The PDK used here is ASAP7 with modified .lib files: the timing, capacitance and power values were changed, while the .lef, .gds and wire RC files are unchanged. All results below are for the modified .lib, and differ from what the original PDK gives.

[src/rtl/seg7_scan_driver.sv]
// Time-multiplexed common-anode 7-segment driver: shadows a packed nibble vector,
// scans DIGITS positions and adds hex/decimal decode, leading-zero blanking, dp and blink.
module seg7_scan_driver #(
    parameter int DIGITS      = 4,
    parameter int REFRESH_DIV = 50000,
    parameter int BLINK_DIV   = 64
) (
    input  logic                  clk,
    input  logic                  rst_n,
    input  logic [4*DIGITS-1:0]   value,
    input  logic [DIGITS-1:0]     dp,
    input  logic                  load,
    input  logic                  hex_mode,
    input  logic                  blank_lz,
    input  logic [DIGITS-1:0]     blink_en,
    output logic [6:0]            seg,
    output logic                  seg_dp,
    output logic [DIGITS-1:0]     an,
    output logic                  frame_done
);

    localparam int IW = (DIGITS > 1) ? $clog2(DIGITS) : 1;
    localparam int PW = (REFRESH_DIV > 1) ? $clog2(REFRESH_DIV) : 1;
    localparam int BW = (BLINK_DIV > 1) ? $clog2(BLINK_DIV) : 1;

    localparam logic [IW-1:0] LAST_IDX = IW'(DIGITS - 1);
    localparam logic [PW-1:0] PRESC_TC = PW'(REFRESH_DIV - 1);
    localparam logic [BW-1:0] BLINK_TC = BW'(BLINK_DIV - 1);

    logic [4*DIGITS-1:0] shadow_value;
    logic [DIGITS-1:0]   shadow_dp;
    logic [PW-1:0]       presc;
    logic [IW-1:0]       index;
    logic [BW-1:0]       blink_cnt;
    logic                blink_phase;

    logic                slot_end;
    logic                frame_wrap;
    logic [DIGITS-1:0]   lz_zero;
    logic [3:0]          cur_nib;
    logic                cur_dp;
    logic                cur_blink;
    logic                cur_lz;
    logic [DIGITS-1:0]   an_next;
    logic [6:0]          seg_next;
    logic                seg_dp_next;

    function automatic logic [6:0] decode_nibble(input logic [3:0] nib, input logic hex);
        logic [6:0] s;
        case (nib)
            4'h0:    s = 7'b1000000;
            4'h1:    s = 7'b1111001;
            4'h2:    s = 7'b0100100;
            4'h3:    s = 7'b0110000;
            4'h4:    s = 7'b0011001;
            4'h5:    s = 7'b0010010;
            4'h6:    s = 7'b0000010;
            4'h7:    s = 7'b1111000;
            4'h8:    s = 7'b0000000;
            4'h9:    s = 7'b0010000;
            4'hA:    s = 7'b0001000;
            4'hB:    s = 7'b0000011;
            4'hC:    s = 7'b1000110;
            4'hD:    s = 7'b0100001;
            4'hE:    s = 7'b0000110;
            default: s = 7'b0001110;
        endcase
        if (!hex && nib >= 4'hA) begin
            s = 7'b1111111;
        end
        return s;
    endfunction

    assign slot_end   = (presc == PRESC_TC);
    assign frame_wrap = slot_end && (index == LAST_IDX);

    always_ff @(posedge clk) begin
        if (!rst_n) begin
            shadow_value <= '0;
            shadow_dp    <= '0;
            presc        <= '0;
            index        <= '0;
            blink_cnt    <= '0;
            blink_phase  <= 1'b0;
        end else begin
            if (load) begin
                shadow_value <= value;
                shadow_dp    <= dp;
            end
            if (slot_end) begin
                presc <= '0;
                index <= frame_wrap ? '0 : index + IW'(1);
            end else begin
                presc <= presc + PW'(1);
            end
            if (frame_wrap) begin
                if (blink_cnt == BLINK_TC) begin
                    blink_cnt   <= '0;
                    blink_phase <= ~blink_phase;
                end else begin
                    blink_cnt <= blink_cnt + BW'(1);
                end
            end
        end
    end

    // lz_zero[k]: every shadow digit from k up to the top is zero (digit 0 never qualifies)
    always_comb begin
        lz_zero = '0;
        for (int k = 1; k < DIGITS; k++) begin
            lz_zero[k] = 1'b1;
            for (int j = k; j < DIGITS; j++) begin
                if (shadow_value[4*j +: 4] != 4'd0) begin
                    lz_zero[k] = 1'b0;
                end
            end
        end
    end

    always_comb begin
        cur_nib   = 4'd0;
        cur_dp    = 1'b0;
        cur_blink = 1'b0;
        cur_lz    = 1'b0;
        an_next   = '1;
        for (int k = 0; k < DIGITS; k++) begin
            if (index == IW'(k)) begin
                cur_nib    = shadow_value[4*k +: 4];
                cur_dp     = shadow_dp[k];
                cur_blink  = blink_en[k];
                cur_lz     = lz_zero[k];
                an_next[k] = 1'b0;
            end
        end
    end

    always_comb begin
        seg_next    = decode_nibble(cur_nib, hex_mode);
        seg_dp_next = ~cur_dp;
        if (blank_lz && cur_lz) begin
            seg_next = 7'b1111111;
        end
        if (cur_blink && blink_phase) begin
            seg_next    = 7'b1111111;
            seg_dp_next = 1'b1;
        end
    end

    // Anode and segments register together so a pair is never mismatched
    always_ff @(posedge clk) begin
        if (!rst_n) begin
            seg        <= 7'b1111111;
            seg_dp     <= 1'b1;
            an         <= '1;
            frame_done <= 1'b0;
        end else begin
            seg        <= seg_next;
            seg_dp     <= seg_dp_next;
            an         <= an_next;
            frame_done <= frame_wrap;
        end
    end

endmodule
[config.mk]
export PLATFORM = asap7
export DESIGN_NAME = seg7_scan_driver
export DESIGN_NICKNAME = d
export VERILOG_FILES = /design/src/rtl/seg7_scan_driver.sv
export SDC_FILE = /design/constraint.sdc
export NUM_CORES = 1
export LEC_CHECK = 0
export CAP_MARGIN = 20
export CORE_MARGIN = 1.2
export CORE_UTILIZATION = 40
export CORNER = TC
export CTS_BUF_LIST = BUFx4_ASAP7_75t_R BUFx8_ASAP7_75t_R BUFx16f_ASAP7_75t_R
export CTS_CLUSTER_DIAMETER = 40
export DETAILED_ROUTE_END_ITERATION = 6
export DONT_BUFFER_PORTS = 1
export PLACE_DENSITY_LB_ADDON = 0.05
export SLEW_MARGIN = 10
export SYNTH_ARGS = -nofsm -noshare
export SYNTH_HDL_FRONTEND = slang
export SYNTH_SLANG_ARGS = --single-unit
export TC_NLDM_LIB_FILES = /design/modified/asap7sc7p5t_AO_RVT_TT_nldm_211120.lib /design/modified/asap7sc7p5t_INVBUF_RVT_TT_nldm_220122.lib /design/modified/asap7sc7p5t_OA_RVT_TT_nldm_211120.lib /design/modified/asap7sc7p5t_SIMPLE_RVT_TT_nldm_211120.lib /design/modified/asap7sc7p5t_SEQ_RVT_TT_nldm_220123.lib
[constraint.sdc]
# times in ps, capacitances in fF
create_clock -name clk -period 210 [get_ports clk]
set_clock_uncertainty 15 [all_clocks]
set_input_delay 42 -clock clk [delete_from_list [all_inputs] [get_ports clk]]
set_output_delay 42 -clock clk [all_outputs]
set_load 1 [all_outputs]
[asap7_excerpts/config.mk]
# Excerpt of asap7/config.mk
# The design's config.mk overrides what is set with ?=.
export DONT_USE_CELLS          = *x1p*_ASAP7* *xp*_ASAP7*
export DONT_USE_CELLS          += SDF* ICG*
export PLACE_DENSITY ?= 0.60
export MIN_ROUTING_LAYER       ?= M2
export MIN_CLK_ROUTING_LAYER   ?= M4
export MAX_ROUTING_LAYER       ?= M7
[asap7_excerpts/tech.lef]
# Excerpt of asap7/lef/asap7_tech_1x_201209.lef
LAYER M2
  TYPE ROUTING ;
  DIRECTION HORIZONTAL ;
  WIDTH 0.018 ;
  PITCH 0.045 0.036 ;
END M2
LAYER M3
  TYPE ROUTING ;
  DIRECTION VERTICAL ;
  PITCH 0.036 ;
  WIDTH 0.018 ;
END M3
LAYER M4
  TYPE ROUTING ;
  DIRECTION HORIZONTAL ;
  PITCH 0.048 ;
  WIDTH 0.024 ;
END M4
LAYER M5
  TYPE ROUTING ;
  DIRECTION VERTICAL ;
  PITCH 0.048 ;
  WIDTH 0.024 ;
END M5
LAYER M6
  TYPE ROUTING ;
  DIRECTION HORIZONTAL ;
  PITCH 0.064 ;
  WIDTH 0.032 ;
END M6
LAYER M7
  TYPE ROUTING ;
  DIRECTION VERTICAL ;
  PITCH 0.064 ;
  WIDTH 0.032 ;
  TYPE ROUTING ;
  DIRECTION VERTICAL ;
END M7
# Excerpt of asap7/lef/asap7sc7p5t_28_R_1x_220121a.lef
SITE asap7sc7p5t
  CLASS CORE ;
  SIZE 0.054 BY 0.270 ;
END asap7sc7p5t
[asap7_excerpts/setRC.tcl]
# Excerpt of asap7/setRC.tcl
# Resistance in kohm and capacitance in fF, per um of wire. Final timing uses extracted values instead.
set_layer_rc -layer M2 -resistance 4.62311E-02 -capacitance 1.84542E-01
set_layer_rc -layer M3 -resistance 3.63251E-02 -capacitance 1.53955E-01
set_layer_rc -layer M4 -resistance 2.03083E-02 -capacitance 1.89434E-01
set_layer_rc -layer M5 -resistance 1.93005E-02 -capacitance 1.71593E-01
set_layer_rc -layer M6 -resistance 1.18619E-02 -capacitance 1.76146E-01
set_layer_rc -layer M7 -resistance 1.25311E-02 -capacitance 1.47030E-01
set_wire_rc -signal -resistance 3.23151E-02 -capacitance 1.73323E-01
set_wire_rc -clock -resistance 5.13971E-02 -capacitance 1.44549E-01
[asap7_excerpts/modified/cells.lib]
/* modified .lib: these are not the original PDK's values */
/* Excerpt of the modified library that the flow read. It holds, for a selection of cell families,
   the type with the most instances after synthesis of the first run. Some cells of the worst setup
   path after layout of the first run are included. Delay tables are given for some arcs of that
   path, cut to the rows and columns near its slews and loads. Of an arc's conditions, only those
   that set its delay on the path are kept. Further tables are examples, with their first few index
   points only. All files have the units and conditions of the first. Other cells, attributes and
   tables are omitted. */
/* /design/modified/asap7sc7p5t_AO_RVT_TT_nldm_211120.lib (modified) */
library (asap7sc7p5t_AO_RVT_TT_nldm_211120) {
  delay_model : table_lookup;
  capacitive_load_unit (1,ff);
  leakage_power_unit : "1pW";
  time_unit : "1ps";
  voltage_unit : "1V";
  nom_voltage : 0.7;
  lu_table_template (delay_template_7x7_x1) {
    variable_1 : input_net_transition;
    variable_2 : total_output_net_capacitance;
  }
  cell (AO21x1_ASAP7_75t_R) {
    area : 0.08748;
    leakage_power () {
      value : 77.6531;
    }
    pin (Y) {
      direction : output;
      function : "(A1 * A2) + (B)";
      timing () {
        related_pin : "A1";
        timing_sense : positive_unate;
        timing_type : combinational;
        cell_rise (delay_template_7x7_x1) {
          index_1 ("5, 10");
          index_2 ("0.72, 1.44");
          values ( \
            "9.76053, 11.6763", \
            "10.4091, 12.3239" \
          );
        }
      }
    }
    pin (A1) {
      direction : input;
      capacitance : 0.611627;
    }
    pin (A2) {
      direction : input;
      capacitance : 0.627022;
    }
    pin (B) {
      direction : input;
      capacitance : 0.627811;
    }
  }
}
/* /design/modified/asap7sc7p5t_INVBUF_RVT_TT_nldm_220122.lib (modified) */
library (asap7sc7p5t_INVBUF_RVT_TT_nldm_211120) {
  lu_table_template (delay_template_7x7_x1) {
    variable_1 : input_net_transition;
    variable_2 : total_output_net_capacitance;
  }
  cell (BUFx2_ASAP7_75t_R) {
    area : 0.0729;
    leakage_power () {
      value : 107.777;
    }
    pin (Y) {
      direction : output;
      function : "A";
      timing () {
        related_pin : "A";
        timing_sense : positive_unate;
        timing_type : combinational;
        cell_rise (delay_template_7x7_x1) {
          index_1 ("5, 10, 20");
          index_2 ("1.44, 2.88, 5.76");
          values ( \
            "11.3118, 13.5265, 17.5174", \
            "12.4992, 14.6674, 18.7314", \
            "14.6571, 16.8399, 20.8132" \
          );
        }
      }
    }
    pin (A) {
      direction : input;
      capacitance : 0.582364;
    }
  }
  cell (INVx1_ASAP7_75t_R) {
    area : 0.04374;
    leakage_power () {
      value : 24.0446;
    }
    pin (Y) {
      direction : output;
      function : "!A";
      timing () {
        related_pin : "A";
        timing_sense : negative_unate;
        timing_type : combinational;
        cell_rise (delay_template_7x7_x1) {
          index_1 ("5, 10");
          index_2 ("0.72, 1.44");
          values ( \
            "4.69686, 6.69205", \
            "5.91556, 7.89881" \
          );
        }
      }
    }
    pin (A) {
      direction : input;
      capacitance : 0.502142;
    }
  }
}
/* /design/modified/asap7sc7p5t_OA_RVT_TT_nldm_211120.lib (modified) */
library (asap7sc7p5t_OA_RVT_TT_nldm_211120) {
  lu_table_template (delay_template_7x7_x1) {
    variable_1 : input_net_transition;
    variable_2 : total_output_net_capacitance;
  }
  power_lut_template (power_template_7x7_x1) {
    variable_1 : input_transition_time;
    variable_2 : total_output_net_capacitance;
  }
  cell (OA211x2_ASAP7_75t_R) {
    area : 0.11664;
    leakage_power () {
      value : 128.341;
    }
    pin (Y) {
      direction : output;
      function : "(A1 * B * C) + (A2 * B * C)";
      timing () {
        related_pin : "A1";
        timing_sense : positive_unate;
        timing_type : combinational;
        cell_rise (delay_template_7x7_x1) {
          index_1 ("5, 10, 20");
          index_2 ("1.44, 2.88, 5.76");
          values ( \
            "16.411, 19.0227, 23.3833", \
            "17.29, 19.905, 24.2604", \
            "19.2207, 21.8263, 26.1688" \
          );
        }
      }
      internal_power () {
        related_pin : "C";
        when : "(!A1 * A2 * B)";
        rise_power (power_template_7x7_x1) {
          index_1 ("5, 10, 20");
          index_2 ("1.44, 2.88");
          values ( \
            "0.173328, 0.179022", \
            "0.171513, 0.177335", \
            "0.17022, 0.175595" \
          );
        }
      }
    }
    pin (A1) {
      direction : input;
      capacitance : 0.400235;
    }
    pin (A2) {
      direction : input;
      capacitance : 0.423865;
    }
    pin (B) {
      direction : input;
      capacitance : 0.322926;
    }
    pin (C) {
      direction : input;
      capacitance : 0.331652;
    }
  }
}
/* /design/modified/asap7sc7p5t_SIMPLE_RVT_TT_nldm_211120.lib (modified) */
library (asap7sc7p5t_SIMPLE_RVT_TT_nldm_211120) {
  lu_table_template (delay_template_7x7_x1) {
    variable_1 : input_net_transition;
    variable_2 : total_output_net_capacitance;
  }
  power_lut_template (power_template_7x7_x1) {
    variable_1 : input_transition_time;
    variable_2 : total_output_net_capacitance;
  }
  cell (AND2x2_ASAP7_75t_R) {
    area : 0.08748;
    leakage_power () {
      value : 76.3909;
    }
    pin (Y) {
      direction : output;
      function : "(A * B)";
      timing () {
        related_pin : "B";
        timing_sense : positive_unate;
        timing_type : combinational;
        cell_rise (delay_template_7x7_x1) {
          index_1 ("5, 10");
          index_2 ("1.44, 2.88");
          values ( \
            "14.9283, 17.7098", \
            "16.2023, 18.9785" \
          );
        }
      }
    }
    pin (A) {
      direction : input;
      capacitance : 0.41566;
    }
    pin (B) {
      direction : input;
      capacitance : 0.452637;
    }
  }
  cell (MAJx2_ASAP7_75t_R) {
    area : 0.13122;
    leakage_power () {
      value : 155.346;
    }
    pin (Y) {
      direction : output;
      function : "(A * B) + (A * C) + (B * C)";
      timing () {
        related_pin : "A";
        timing_sense : positive_unate;
        timing_type : combinational;
        cell_rise (delay_template_7x7_x1) {
          index_1 ("5, 10");
          index_2 ("1.44, 2.88");
          values ( \
            "12.6478, 14.8921", \
            "13.5087, 15.7486" \
          );
        }
      }
    }
    pin (A) {
      direction : input;
      capacitance : 0.663356;
    }
    pin (B) {
      direction : input;
      capacitance : 1.25176;
    }
    pin (C) {
      direction : input;
      capacitance : 1.0645;
    }
  }
  cell (NAND2x1_ASAP7_75t_R) {
    area : 0.08748;
    leakage_power () {
      value : 60.2154;
    }
    pin (Y) {
      direction : output;
      function : "(!A) + (!B)";
      timing () {
        related_pin : "A";
        timing_sense : negative_unate;
        timing_type : combinational;
        cell_rise (delay_template_7x7_x1) {
          index_1 ("5, 10");
          index_2 ("0.72, 1.44");
          values ( \
            "9.6507, 12.4074", \
            "11.246, 14.0932" \
          );
        }
      }
      internal_power () {
        related_pin : "B";
        rise_power (power_template_7x7_x1) {
          index_1 ("5, 10, 20");
          index_2 ("0.72, 1.44");
          values ( \
            "0.195834, 0.203624", \
            "0.18813, 0.194233", \
            "0.180508, 0.185152" \
          );
        }
      }
    }
    pin (A) {
      direction : input;
      capacitance : 1.01989;
    }
    pin (B) {
      direction : input;
      capacitance : 1.02004;
    }
  }
  cell (NOR2x1_ASAP7_75t_R) {
    area : 0.08748;
    leakage_power () {
      value : 81.2422;
    }
    pin (Y) {
      direction : output;
      function : "(!A * !B)";
      timing () {
        related_pin : "A";
        timing_sense : negative_unate;
        timing_type : combinational;
        cell_rise (delay_template_7x7_x1) {
          index_1 ("5, 10, 20");
          index_2 ("0.72, 1.44");
          values ( \
            "8.45149, 11.0064", \
            "9.82071, 12.3957", \
            "11.9946, 14.86" \
          );
        }
      }
    }
    pin (A) {
      direction : input;
      capacitance : 0.771047;
    }
    pin (B) {
      direction : input;
      capacitance : 0.783229;
    }
  }
  cell (OR3x1_ASAP7_75t_R) {
    area : 0.08748;
    leakage_power () {
      value : 49.3933;
    }
    pin (Y) {
      direction : output;
      function : "(A) + (B) + (C)";
    }
    pin (A) {
      direction : input;
      capacitance : 0.538273;
    }
    pin (B) {
      direction : input;
      capacitance : 0.503286;
    }
    pin (C) {
      direction : input;
      capacitance : 0.503547;
    }
  }
  cell (OR5x1_ASAP7_75t_R) {
    area : 0.11664;
    pin (Y) {
      direction : output;
      function : "(A) + (B) + (C) + (D) + (E)";
      timing () {
        related_pin : "C";
        timing_sense : positive_unate;
        timing_type : combinational;
        cell_fall (delay_template_7x7_x1) {
          index_1 ("10, 20");
          index_2 ("2.88, 5.76, 11.52");
          values ( \
            "35.7917, 43.3895, 56.5273", \
            "37.1051, 44.6942, 57.8448" \
          );
        }
      }
      timing () {
        related_pin : "E";
        timing_sense : positive_unate;
        timing_type : combinational;
        cell_fall (delay_template_7x7_x1) {
          index_1 ("10, 20, 40, 80");
          index_2 ("1.44, 2.88, 5.76");
          values ( \
            "32.6726, 37.3356, 44.9268", \
            "33.8822, 38.5413, 46.1313", \
            "35.9585, 40.6111, 48.2001", \
            "39.1145, 43.832, 51.4908" \
          );
        }
      }
    }
    pin (A) {
      direction : input;
      capacitance : 0.470162;
    }
    pin (B) {
      direction : input;
      capacitance : 0.427397;
    }
    pin (C) {
      direction : input;
      capacitance : 0.425885;
    }
    pin (D) {
      direction : input;
      capacitance : 0.426459;
    }
    pin (E) {
      direction : input;
      capacitance : 0.460409;
    }
  }
  cell (XOR2x2_ASAP7_75t_R) {
    area : 0.16038;
    leakage_power () {
      value : 236.902;
    }
    pin (Y) {
      direction : output;
      function : "(A * !B) + (!A * B)";
      timing () {
        related_pin : "B";
        timing_sense : negative_unate;
        timing_type : combinational;
        when : "A";
        cell_rise (delay_template_7x7_x1) {
          index_1 ("10, 20, 40");
          index_2 ("1.44, 2.88, 5.76");
          values ( \
            "26.7344, 29.6911, 34.7532", \
            "29.4367, 32.393, 37.4702", \
            "34.0202, 37.0278, 42.1017" \
          );
        }
      }
    }
    pin (A) {
      direction : input;
      capacitance : 0.73667;
    }
    pin (B) {
      direction : input;
      capacitance : 0.777625;
    }
  }
}
/* /design/modified/asap7sc7p5t_SEQ_RVT_TT_nldm_220123.lib (modified) */
library (asap7sc7p5t_SEQ_RVT_TT_nldm_220123) {
  lu_table_template (delay_template_7x7) {
    variable_1 : input_net_transition;
    variable_2 : total_output_net_capacitance;
  }
  power_lut_template (passive_power_template_7x1) {
    variable_1 : input_transition_time;
  }
  cell (DFFHQNx1_ASAP7_75t_R) {
    area : 0.2916;
    leakage_power () {
      value : 107.976;
    }
    pin (QN) {
      direction : output;
      function : "IQN";
      timing () {
        related_pin : "CLK";
        timing_sense : non_unate;
        timing_type : rising_edge;
        cell_fall (delay_template_7x7) {
          index_1 ("10, 20");
          index_2 ("2.88, 5.76");
          values ( \
            "29.7347, 35.8238", \
            "31.3376, 37.4282" \
          );
        }
      }
    }
    pin (CLK) {
      direction : input;
      capacitance : 0.474736;
      internal_power () {
        when : "(!D * !QN)";
        fall_power (passive_power_template_7x1) {
          index_1 ("5, 10");
          values ( \
            "0.355779, 0.353651" \
          );
        }
      }
    }
    pin (D) {
      direction : input;
      capacitance : 0.558822;
    }
    ff (IQN,IQNN) {
      clocked_on : "CLK";
      next_state : "!D";
    }
  }
}
The following results are with the modified .lib, not the original.
* Cells and area after synthesis of the first run, for the excerpt's cell types
** Instances and area
- DFFHQNx1 :: number 58, area 16.913 sq um
- NAND2x1 :: number 46, area 4.024 sq um
- BUFx2 :: number 33, area 2.406 sq um
- OA211x2 :: number 30, area 3.499 sq um
- INVx1 :: number 24, area 1.050 sq um
- AND2x2 :: number 20, area 1.750 sq um
- OR3x1 :: number 12, area 1.050 sq um
- AO21x1 :: number 10, area 0.875 sq um
- NOR2x1 :: number 7, area 0.612 sq um
- OR5x1 :: number 5, area 0.583 sq um
- XOR2x2 :: number 4, area 0.642 sq um
- MAJx2 :: number 1, area 0.131 sq um
- types not in the excerpt (15) :: number 73, area 8.923 sq um
- total :: number 323, area 42.457 sq um

* Cell delays on the worst setup path of the routed design of the first run
Extracted parasitics: loads include the wires, and delays are computed at the effective capacitance, not at the whole load.
** Start of the path
- Kind :: register -> register
- Clock arrival at the launching flip-flop :: 39.8 ps
** Arc by arc
- DFFHQNx1 :: pins CLK->QN, edge in and out rise->fall, input wire delay 0.0 ps, slew at the input 15.5 ps, fanout 4, load 2.91 fF, cell delay 30.6 ps, output arrival 70.4 ps
- OR5x1 :: pins C->Y, edge in and out fall->fall, input wire delay 0.1 ps, slew at the input 17.4 ps, fanout 5, load 3.43 fF, cell delay 38.1 ps, output arrival 108.6 ps
- OR5x1 :: pins E->Y, edge in and out fall->fall, input wire delay 0.3 ps, slew at the input 23.3 ps, fanout 7, load 4.88 fF, cell delay 43.8 ps, output arrival 152.7 ps
- OR3x1 :: pins B->Y, edge in and out fall->fall, input wire delay 0.7 ps, slew at the input 30.5 ps, fanout 2, load 1.36 fF, cell delay 23.4 ps, output arrival 176.8 ps
- XOR2x2 :: pins B->Y, edge in and out fall->rise, input wire delay 0.1 ps, slew at the input 10.7 ps, fanout 1, load 0.62 fF, cell delay 25.2 ps, output arrival 202.1 ps
- AND2x2 :: pins B->Y, edge in and out rise->rise, input wire delay 0.1 ps, slew at the input 7.1 ps, fanout 1, load 0.62 fF, cell delay 13.9 ps, output arrival 216.0 ps
** At the end point
- Data arrival time :: 216.0 ps
- Data required time :: 227.2 ps
- Setup slack :: 11.2 ps

The following results are with the modified .lib, not the original.
==> results of run 1 <==
layer usage:
| metal | part of all wire [%] | track usage (%) | up-vias | routed length (um) |
|---|---|---|---|---|
| M1 | - | - | 1136 | - |
| M2 | 46 | 13.7 | 1467 | 345 |
| M3 | 44 | 9.72 | 105 | 329 |
| M4 | 6.3 | 2.24 | 23 | 47 |
| M5 | 2.8 | 2.03 | 0 | 21 |
| M6 | 0 | 0 | 0 | 0 |
| M7 | 0 | 0 | - | 0 |
through the flow:
| stage | hold WS [ps] | area [um2] |
|---|---|---|
| after floorplan | 14.2 | 42.5 |
| after global placement | 15.2 | 42.8 |
| after detailed placement | 15.4 | 42.8 |
| after CTS | 0.0933 | 45.8 |
| after global routing | 0.120 | 46.1 |
| final | 1.92 | 46.1 |
placed cells by master, fill, tap and decap left out, types with 4 or more instances in the layout:
cell      count
INVx1        24
OA211x2      30
OR2x2         9
NOR2x1        7
AO221x1       7
AND4x1        4
AND2x2       20
XOR2x2        4
AND3x1       19
BUFx4         9
AO211x2       7
OAI21x1       4
OR5x1         5
NAND2x1      46
AOI211x1      6
AO21x1       10
OR3x1        12
BUFx2        25
BUFx3         8
DFFHQNx1     58
OR4x1         7
cells by family (layout without fill, tap and decap cells):
family,Yosys count,count (layout),share of synthesized area (%)
xor gates and xnor gates,5,5,1.89
buffers and inverters,58,73,8.34
DFF,58,58,39.8
AOI/OAI and AO/OA,70,70,21.8
adders and majority gates,1,1,0.309
and+or+nand+nor,131,131,27.8
flip-flops by register name (all words and copies together) (netlist names):
register	count
presc	16
shadow_value	16
seg	7
blink_cnt	6
an	4
shadow_dp	4
index	2
blink_phase	1
frame_done	1
seg_dp	1
area by class of cell:
class / instances / area (um2) / area share (%)
Clock buffer: 9 / 0.919 / 1.99
Multi-Input combinational cell: 207 / 22.0 / 47.7
Tap cell: 74 / 2.16 / 4.68
Inverter: 24 / 1.05 / 2.28
Timing Repair Buffer: 33 / 2.52 / 5.47
Clock inverter: 7 / 0.525 / 1.14
Sequential cell: 58 / 16.9 / 36.7
power by group through the flow:
stage / logic, mW / registers (mW) / clock network (mW)
floorplan: 0.0637 / 0.228 / 0
global placement: 0.0604 / 0.230 / 0
detailed placement: 0.0607 / 0.230 / 0
CTS: 0.0671 / 0.224 / 0.205
global route: 0.0735 / 0.224 / 0.219
finish: 0.0687 / 0.224 / 0.200
worst reg2reg max path, delay by kind of cell (launching register included):
| kind | cells | stage delay [ps] |
|---|---|---|
| xor+xnor | 1 | 25 |
| flops | 1 | 31 |
| simple gates | 4 | 120 |
worst paths after layout:
path | endpoint | cells past startpoint
min | an[0] | 2
max | presc[15] | 5
max reg2reg | presc[15] | 5
min reg2reg | blink_cnt[5] | 1
==> metrics.cfg, run 1 <==
[die]
die_w_um=12.7
die_y_um=12.7
ios=42
initial_core_util_pct=41.4
rows=37
die_area_um2=161
core_um2=102

[synthesis]
syn_nets=352
synth-seq-cells=58
syn_area_um2=42.5
synth-async-reset-ratio_pct=0
yosysTopAreaCellShare_pct=39.8
synth.distinct_cells=27
ys_seq_area_share_pct=39.8
ys.flop_type=DFFHQNx1
yosys.cell_count.top_type=DFFHQNx1
synth_commonest_cells=DFFHQNx1, NAND2x1, BUFx2
synth_top_area_cell=DFFHQNx1
syn_inst=323
syn_avg_cell_area_um2=0.131
yosysWarnings=1
netlist_top_cells_area=DFFHQNx1, NAND2x1, OA211x2

[worst_setup_path]
path_max_fanout=7
max_stage_delay_ps=44
setup.worst_path.start_class=register
path_delay_family=simple AND/OR/NAND/NOR gates
r2r_start=presc[2]
critPathArrivalTime_ps=216
worst_path_max_delay_cell=OR5x1
worstSetupStartpoint=presc[2]
crit_buf_inv=0
worstPathRequired_ps=227
r2r_setup_slack_ps=11
crit_path_end_kind=register
crit_top_cell=OR5x1
criticalPathCategory=register to register
cp_cell_sequence=OR5x1 > OR5x1 > OR3x1 > XOR2x2 > AND2x2

[grt]
grt_max_degree=24
grt.overflow.total=0
grt_pass1_wl_um=1200
track_usage_pct=5.62
grt_pass1_vias=2538

[pwr]
ir_drop_v=0.00353
switching_power_mw=0.171
p_clk_share_pct=40.7
p_int_mw=0.322
swShare_pct=34.6
pwr-share-comb_pct=13.9
pwr-share-seq_pct=45.4
power-per-cell-area_mw_per_mm2=10700
p_total_mw=0.493
p_leak_nw=22.5

[route]
wl_um=743
drt_iter0_markers=68
vias=2731
route.detailed.drc=0
routed_via_density=6.63
routedWlPerCell_um=1.80
drt_pass1_iterations=4
ant_nets=0

[min_path]
holdCritStartpoint=rst_n
hold_path_class=input port to register

[cts]
cts_tree=built
cts_hold_buffers=21
cts_root_buf=BUFx4
clk_pin_slew_ps=16
worstSkewPairLatency_ps=40
postCtsSetupBuffers=0
numCtsBuffers=9
cts.sinks=58
h-tree-depth=3
cts_buffer_depth=2
cts.repair.resized=0

[timing]
finalMaxSlewViolations=0
timing.final.crit_share_pct=94.7
fmax_mhz=5030
finalCriticalPeriod_ps=199
fin_tns_setup_ps=0
finalSetupViolCount=0
rsz0062_at_grt=false
relSlewSlack_pct=79.3
hold_violations=0
worst_pin_slew_ps=66.1
timing.final.ws_setup_ps=11.2

[final_layout]
fillers=548
layout.nets=362
final_util_pct=45.0
fin_cells=412
n_antenna_cell=0
area_delta_synth_final_pct=8.55
final_layout_size_suffix_gt1_share_pct=37.0

[job]
cap_viol_max_count=0

[placement]
gp_congestion=0.521
io_buffers=0
dp_cells=371
place_ws_ps=15.3
hpwl_um=540

[status]
status=complete, no violations

Power figures use the tool's default switching activity.
==> run 2, diff against run 1 <==
- REMOVE_ABC_BUFFERS: not set -> 1
The following results are with the modified .lib, not the original.
==> run 2 against run 1 <==
Against the previous run: non-clock buffer count fell by 4; global-route usage up 0.053 points; clock power hardly changed; register-to-register slack hardly changed; maximum frequency is 0.57% higher; critical path type unchanged; critical endpoint unchanged.
==> metrics.cfg, run 2 (synthesis gave the netlist of run 1 again) <==
[cts]
cts_hold_buffers=21  ; unchanged
cts.sinks=58  ; unchanged
cts.repair.resized=0  ; unchanged
numCtsBuffers=9  ; unchanged
cts_tree=built  ; unchanged
clk_pin_slew_ps=14  ; was 16 ps
cts_buffer_depth=2  ; unchanged
cts_root_buf=BUFx4  ; unchanged
postCtsSetupBuffers=0  ; unchanged
worstSkewPairLatency_ps=40  ; about the same
h-tree-depth=3  ; unchanged

[timing]
finalMaxSlewViolations=0  ; unchanged
rsz0062_at_grt=false  ; unchanged
hold_violations=0  ; unchanged
timing.final.ws_setup_ps=12.3  ; was 11.2 ps
timing.final.crit_share_pct=94.1  ; was 94.7%
holdWs_ps=3.08  ; was 1.92 ps
fmax_mhz=5060  ; was 5030 MHz
finalCriticalPeriod_ps=198  ; was 199 ps
relSlewSlack_pct=78.0  ; was 79.3%
finalSetupViolCount=0  ; unchanged
fin_tns_setup_ps=0  ; unchanged
worst_pin_slew_ps=70.4  ; was 66.1 ps

[pwr]
pwr-share-seq_pct=45.4  ; about the same
switching_power_mw=0.170  ; was 0.171 mW
power-per-cell-area_mw_per_mm2=10700  ; about the same
ir_drop_v=0.00350  ; was 0.00353 V
p_clk_share_pct=40.9  ; was 40.7%
p_int_mw=0.322  ; about the same
p_leak_nw=22.3  ; was 22.5 nW
pwr-share-comb_pct=13.7  ; was 13.9%
swShare_pct=34.6  ; about the same

[final_layout]
top_regs=presc x16, shadow_value x16, seg x7  ; unchanged
area_delta_synth_final_pct=8.04  ; was 8.55%
fin_area_um2=45.9  ; was 46.1 um2
final_cell_mix=DFFHQNx1, NAND2x1, OA211x2, INVx1, BUFx2  ; was DFFHQNx1, NAND2x1, OA211x2, BUFx2, INVx1
layout_commonest_cell=DFFHQNx1  ; unchanged
multi_input_area_um2=22.0  ; unchanged
final_layout_size_suffix_gt1_share_pct=36.2  ; was 37.0%
fin_cells=408  ; was 412
layout.nets=358  ; was 362
n_antenna_cell=0  ; unchanged
fillers=516  ; was 548
seq_area_um2=16.9  ; unchanged

[grt]
grt_max_degree=35  ; was 24
track_usage_pct=5.67  ; was 5.62%
grt_pass1_wl_um=1190  ; was 1200 um
grt.overflow.total=0  ; unchanged
grt_pass1_vias=2474  ; was 2,538

[job]
cap_viol_max_count=0  ; unchanged

[route]
vias=2621  ; was 2,731
ant_nets=0  ; unchanged
wl_m4_um=60  ; was 47 um
route.detailed.drc=0  ; unchanged
m2_length_um=350  ; was 345 um
routed_via_density=6.42  ; was 6.63
wl_um=733  ; was 743 um
drt_pass1_iterations=4  ; unchanged
route.m3.wl_um=298  ; was 329 um
drt_iter0_markers=68  ; unchanged
routedWlPerCell_um=1.80  ; about the same

[status]
status=complete, no violations  ; unchanged

[worst_setup_path]
worst_path_max_delay_cell=OR5x1  ; unchanged
critPathArrivalTime_ps=215  ; was 216 ps
crit_top_cell=OR5x1  ; unchanged
crit_path_end_kind=register  ; unchanged
path_max_fanout=7  ; unchanged
cp_cell_sequence=OR5x1 > OR5x1 > OR3x1 > XOR2x2 > AND2x2  ; unchanged
worstPathRequired_ps=228  ; was 227 ps
crit_buf_inv=0  ; unchanged
max_stage_delay_ps=44  ; about the same
setup.worst_path.start_class=register  ; unchanged
criticalPathCategory=register to register  ; unchanged
r2r_setup_slack_ps=12  ; was 11 ps
path_delay_family=simple AND/OR/NAND/NOR gates  ; unchanged

[min_path]
hold_path_class=input port to register  ; unchanged

[die]
rows=37  ; unchanged
ios=42  ; unchanged
core_um2=102  ; unchanged
initial_core_util_pct=41.4  ; unchanged
die_y_um=12.7  ; unchanged
die_area_um2=161  ; unchanged
die_w_um=12.7  ; unchanged

[placement]
dp_cells=368  ; was 371
place_ws_ps=14.4  ; was 15.3 ps
hpwl_um=523  ; was 540 um
dpl-instance-area_um2=42.7  ; was 42.8 um2
io_buffers=0  ; unchanged
gp_congestion=0.536  ; was 0.521

[run 2: changes by cell type in the layout (fill, tap and decap cells not counted), sizes merged]
cell	previous run	this run
BUF	42	38
[run 2: per-stage QoR]
| step | power [mW] | utilization, % |
|---|---|---|
| 6_report | 0.493 | 44.8 |
| 4_1_cts | 0.499 | 44.5 |
| 5_1_grt | 0.516 | 44.8 |
| 3_5_place_dp | 0.290 | 41.6 |
| 3_3_place_gp | 0.289 | 41.6 |
| 2_1_floorplan | 0.282 | - |
[run 2: metal layers]
metal	GRT usage (%)	up-vias	part of all wire, %
M7	0	-	0
M6	0	0	0
M5	2.10	0	3.1
M4	3.14	23	8.2
M3	8.92	101	41
M2	14.1	1369	48
M1	-	1128	-
[run 2: layout make-up]
type | count | share of cell area (%)
Multi-Input combinational cell | 207 | 48.0
Sequential cell | 58 | 36.9
Timing Repair Buffer | 29 | 5.02
Tap cell | 74 | 4.70
Inverter | 24 | 2.29
Clock buffer | 9 | 2.00
Clock inverter | 7 | 1.14
[run 2: path summary, 6_finish.rpt]
| kind | to | startpoint | depth (start not counted) |
|---|---|---|---|
| worst max register to register | presc[15] | presc[0] | 5 |
| worst min register to register | blink_cnt[5] | blink_cnt[5] | 1 |
| worst min-delay path | shadow_value[6] | rst_n | 1 |
| worst max-delay path | presc[15] | presc[0] | 5 |
[run 2: power by group through the flow]
stage                     sequential [mW]  clock [mW]  combinational [mW]
after floorplan                     0.228           0              0.0540
after CTS                           0.224       0.209              0.0669
after global placement              0.229           0              0.0601
after global routing                0.224       0.220              0.0718
after detailed placement            0.230           0              0.0604
final                               0.224       0.202              0.0673
==> run 3, diff against run 2 <==
- PLACE_DENSITY: not set -> 0.62
- PLACE_DENSITY_LB_ADDON: 0.05 -> not set
The following results are with the modified .lib, not the original.
==> run 3 against run 2 <==
Against the previous run: sequential power about the same; cell count unchanged; total power is 0.57% lower; largest cell class unchanged; largest power group unchanged; highest routed layer unchanged.
==> metrics.cfg, run 3 (synthesis gave the netlist of run 1 again) <==
[status]
status=complete, no violations  ; unchanged

[worst_setup_path]
crit_path_end_kind=register  ; unchanged
worstPathRequired_ps=228  ; about the same
reg2reg_to=presc[15]  ; unchanged
worst_path_max_delay_cell=OR5x1  ; unchanged
max_stage_delay_ps=43  ; was 44 ps
r2r_setup_slack_ps=13  ; was 12 ps
r2r_start=presc[2]  ; was presc[0]
cp_cell_sequence=OR5x1 > OR5x1 > OR3x1 > XOR2x2 > AND2x2  ; unchanged
critPathArrivalTime_ps=214  ; was 215 ps
crit_top_cell=OR5x1  ; unchanged
r2r_cells=5  ; unchanged
setup.worst_path.start_class=register  ; unchanged
crit_end=presc[15]  ; unchanged
path_max_fanout=7  ; unchanged
criticalPathCategory=register to register  ; unchanged
worstSetupStartpoint=presc[2]  ; was presc[0]

[cts]
cts_root_buf=BUFx4  ; unchanged
cts_buffer_depth=2  ; unchanged
cts.sinks=58  ; unchanged
clk_pin_slew_ps=13  ; was 14 ps
h-tree-depth=3  ; unchanged
postCtsSetupBuffers=0  ; unchanged
cts.repair.resized=0  ; unchanged
worstSkewPairLatency_ps=39  ; was 40 ps
cts_hold_buffers=22  ; was 21
numCtsBuffers=9  ; unchanged
cts_tree=built  ; unchanged

[timing]
finalSetupViolCount=0  ; unchanged
finalMaxSlewViolations=0  ; unchanged
fin_tns_setup_ps=0  ; unchanged
hold_violations=0  ; unchanged
rsz0062_at_grt=false  ; unchanged
worst_pin_slew_ps=74.4  ; was 70.4 ps
timing.final.crit_share_pct=93.6  ; was 94.1%
relSlewSlack_pct=76.7  ; was 78.0%
finalCriticalPeriod_ps=197  ; was 198 ps
fmax_mhz=5090  ; was 5060 MHz

[grt]
m3_usage_pct=8.99  ; was 8.92%
grt_pass1_vias=2487  ; was 2,474
track_usage_pct=5.30  ; was 5.67%
grt_pass1_wl_um=1130  ; was 1190 um
grt_max_degree=41  ; was 35
grt_use_m4_pct=1.70  ; was 3.14%
grt.overflow.total=0  ; unchanged
top_usage_layer=M2  ; unchanged
grt_use_m2_pct=13.0  ; was 14.1%

[final_layout]
layout_commonest_cell=DFFHQNx1  ; unchanged
layout.nets=358  ; unchanged
top_regs=presc x16, shadow_value x16, seg x7  ; unchanged
n_antenna_cell=0  ; unchanged
fillers=521  ; was 516
final_cell_mix=DFFHQNx1, NAND2x1, OA211x2, INVx1, BUFx2  ; unchanged
final_layout_size_suffix_gt1_share_pct=35.9  ; was 36.2%
final_util_pct=44.7  ; was 44.8%
area_delta_synth_final_pct=7.90  ; was 8.04%

[route]
ant_nets=0  ; unchanged
vias=2635  ; was 2,621
drt_iter0_markers=72  ; was 68
drt_pass1_iterations=4  ; unchanged
routedWlPerCell_um=1.70  ; was 1.80 um
route.detailed.drc=0  ; unchanged
routed_via_density=6.46  ; was 6.42
wl_um=692  ; was 733 um

[die]
initial_core_util_pct=41.4  ; unchanged
die_area_um2=161  ; unchanged
rows=37  ; unchanged
die_y_um=12.7  ; unchanged
ios=42  ; unchanged
core_um2=102  ; unchanged
die_w_um=12.7  ; unchanged

[pwr]
ir_drop_v=0.00377  ; was 0.00350 V
p_int_mw=0.322  ; about the same
swShare_pct=34.2  ; was 34.6%
switching_power_mw=0.168  ; was 0.170 mW
p_leak_nw=22.2  ; was 22.3 nW
power-per-cell-area_mw_per_mm2=10700  ; about the same
pwr-share-seq_pct=45.7  ; was 45.4%
p_clk_share_pct=40.6  ; was 40.9%
pwr-share-comb_pct=13.7  ; about the same

[job]
cap_viol_max_count=0  ; unchanged

[placement]
io_buffers=0  ; unchanged
hpwl_um=499  ; was 523 um
gp_congestion=0.540  ; was 0.536

[min_path]
hold_path_class=input port to register  ; unchanged

==> run 3: cell count changes in the layout (fill, tap and decap cells not counted) <==
| cell | delta |
|---|---|
| INVx1 | +1 |
| INVx4 | +1 |
| INVx2 | -1 |
| BUFx3 | +1 |
| INVx3 | -1 |
| BUFx6f | -1 |
==> run 3: power by group through the flow <==
stage          Combinational (mW)  Clock (mW)  Sequential (mW)
6_report                   0.0672       0.199            0.224
5_1_grt                    0.0719       0.213            0.225
4_1_cts                    0.0667       0.202            0.224
3_5_place_dp               0.0597           0            0.230
3_3_place_gp               0.0595           0            0.229
2_1_floorplan              0.0540           0            0.228
==> run 3: worst min-delay path by stage <==
| stage | start | to | slack (ps) | cells after the start |
|---|---|---|---|---|
| after floorplan | blink_cnt[5] | blink_cnt[5] | 14 | 1 |
| after global placement | blink_cnt[5] | blink_cnt[5] | 15 | 1 |
| after detailed placement | blink_cnt[5] | blink_cnt[5] | 16 | 1 |
| after CTS | rst_n | shadow_value[1] | 0.04 | 1 |
| after global routing | rst_n | shadow_dp[0] | 0.2 | 1 |
| final | rst_n | shadow_dp[3] | 2 | 1 |
==> run 3: stage by stage <==
stage / std cells / hold slack, ps / setup WS, ps / total power, mW / instance area, um2
floorplan: 289 / 14.2 / 3.78 / 0.282 / 40.0
global placement: 368 / 14.8 / 18.4 / 0.289 / 42.6
detailed placement: 368 / 15.5 / 16.1 / 0.289 / 42.6
CTS: 406 / 0.0382 / 14.1 / 0.493 / 45.7
global route: 408 / 0.207 / 9.54 / 0.510 / 45.8
finish: 408 / 1.69 / 13.4 / 0.490 / 45.8
==> run 3: worst max-delay path, delay by kind of cell (launching register included) <==
family / cells / cell delay, ps
AND/OR/NAND/NOR: 4 / 119
flip-flops: 1 / 30
XOR/XNOR: 1 / 25
==> run 3: area by class of cell <==
class / instances / area (um2) / area share [%]
clock buffer: 9 / 0.919 / 2.01
clock inverter: 7 / 0.525 / 1.15
inverter: 24 / 1.05 / 2.29
multi-input combinational: 207 / 22.0 / 48.0
sequential: 58 / 16.9 / 36.9
tap: 74 / 2.16 / 4.71
timing repair buffer: 29 / 2.25 / 4.90
==> run 3: layer usage <==
metal	wire length, um	part of all wire (%)
M2	336	49
M3	291	42
M4	33	4.8
M5	30	4.3
M6	0	0
M7	0	0
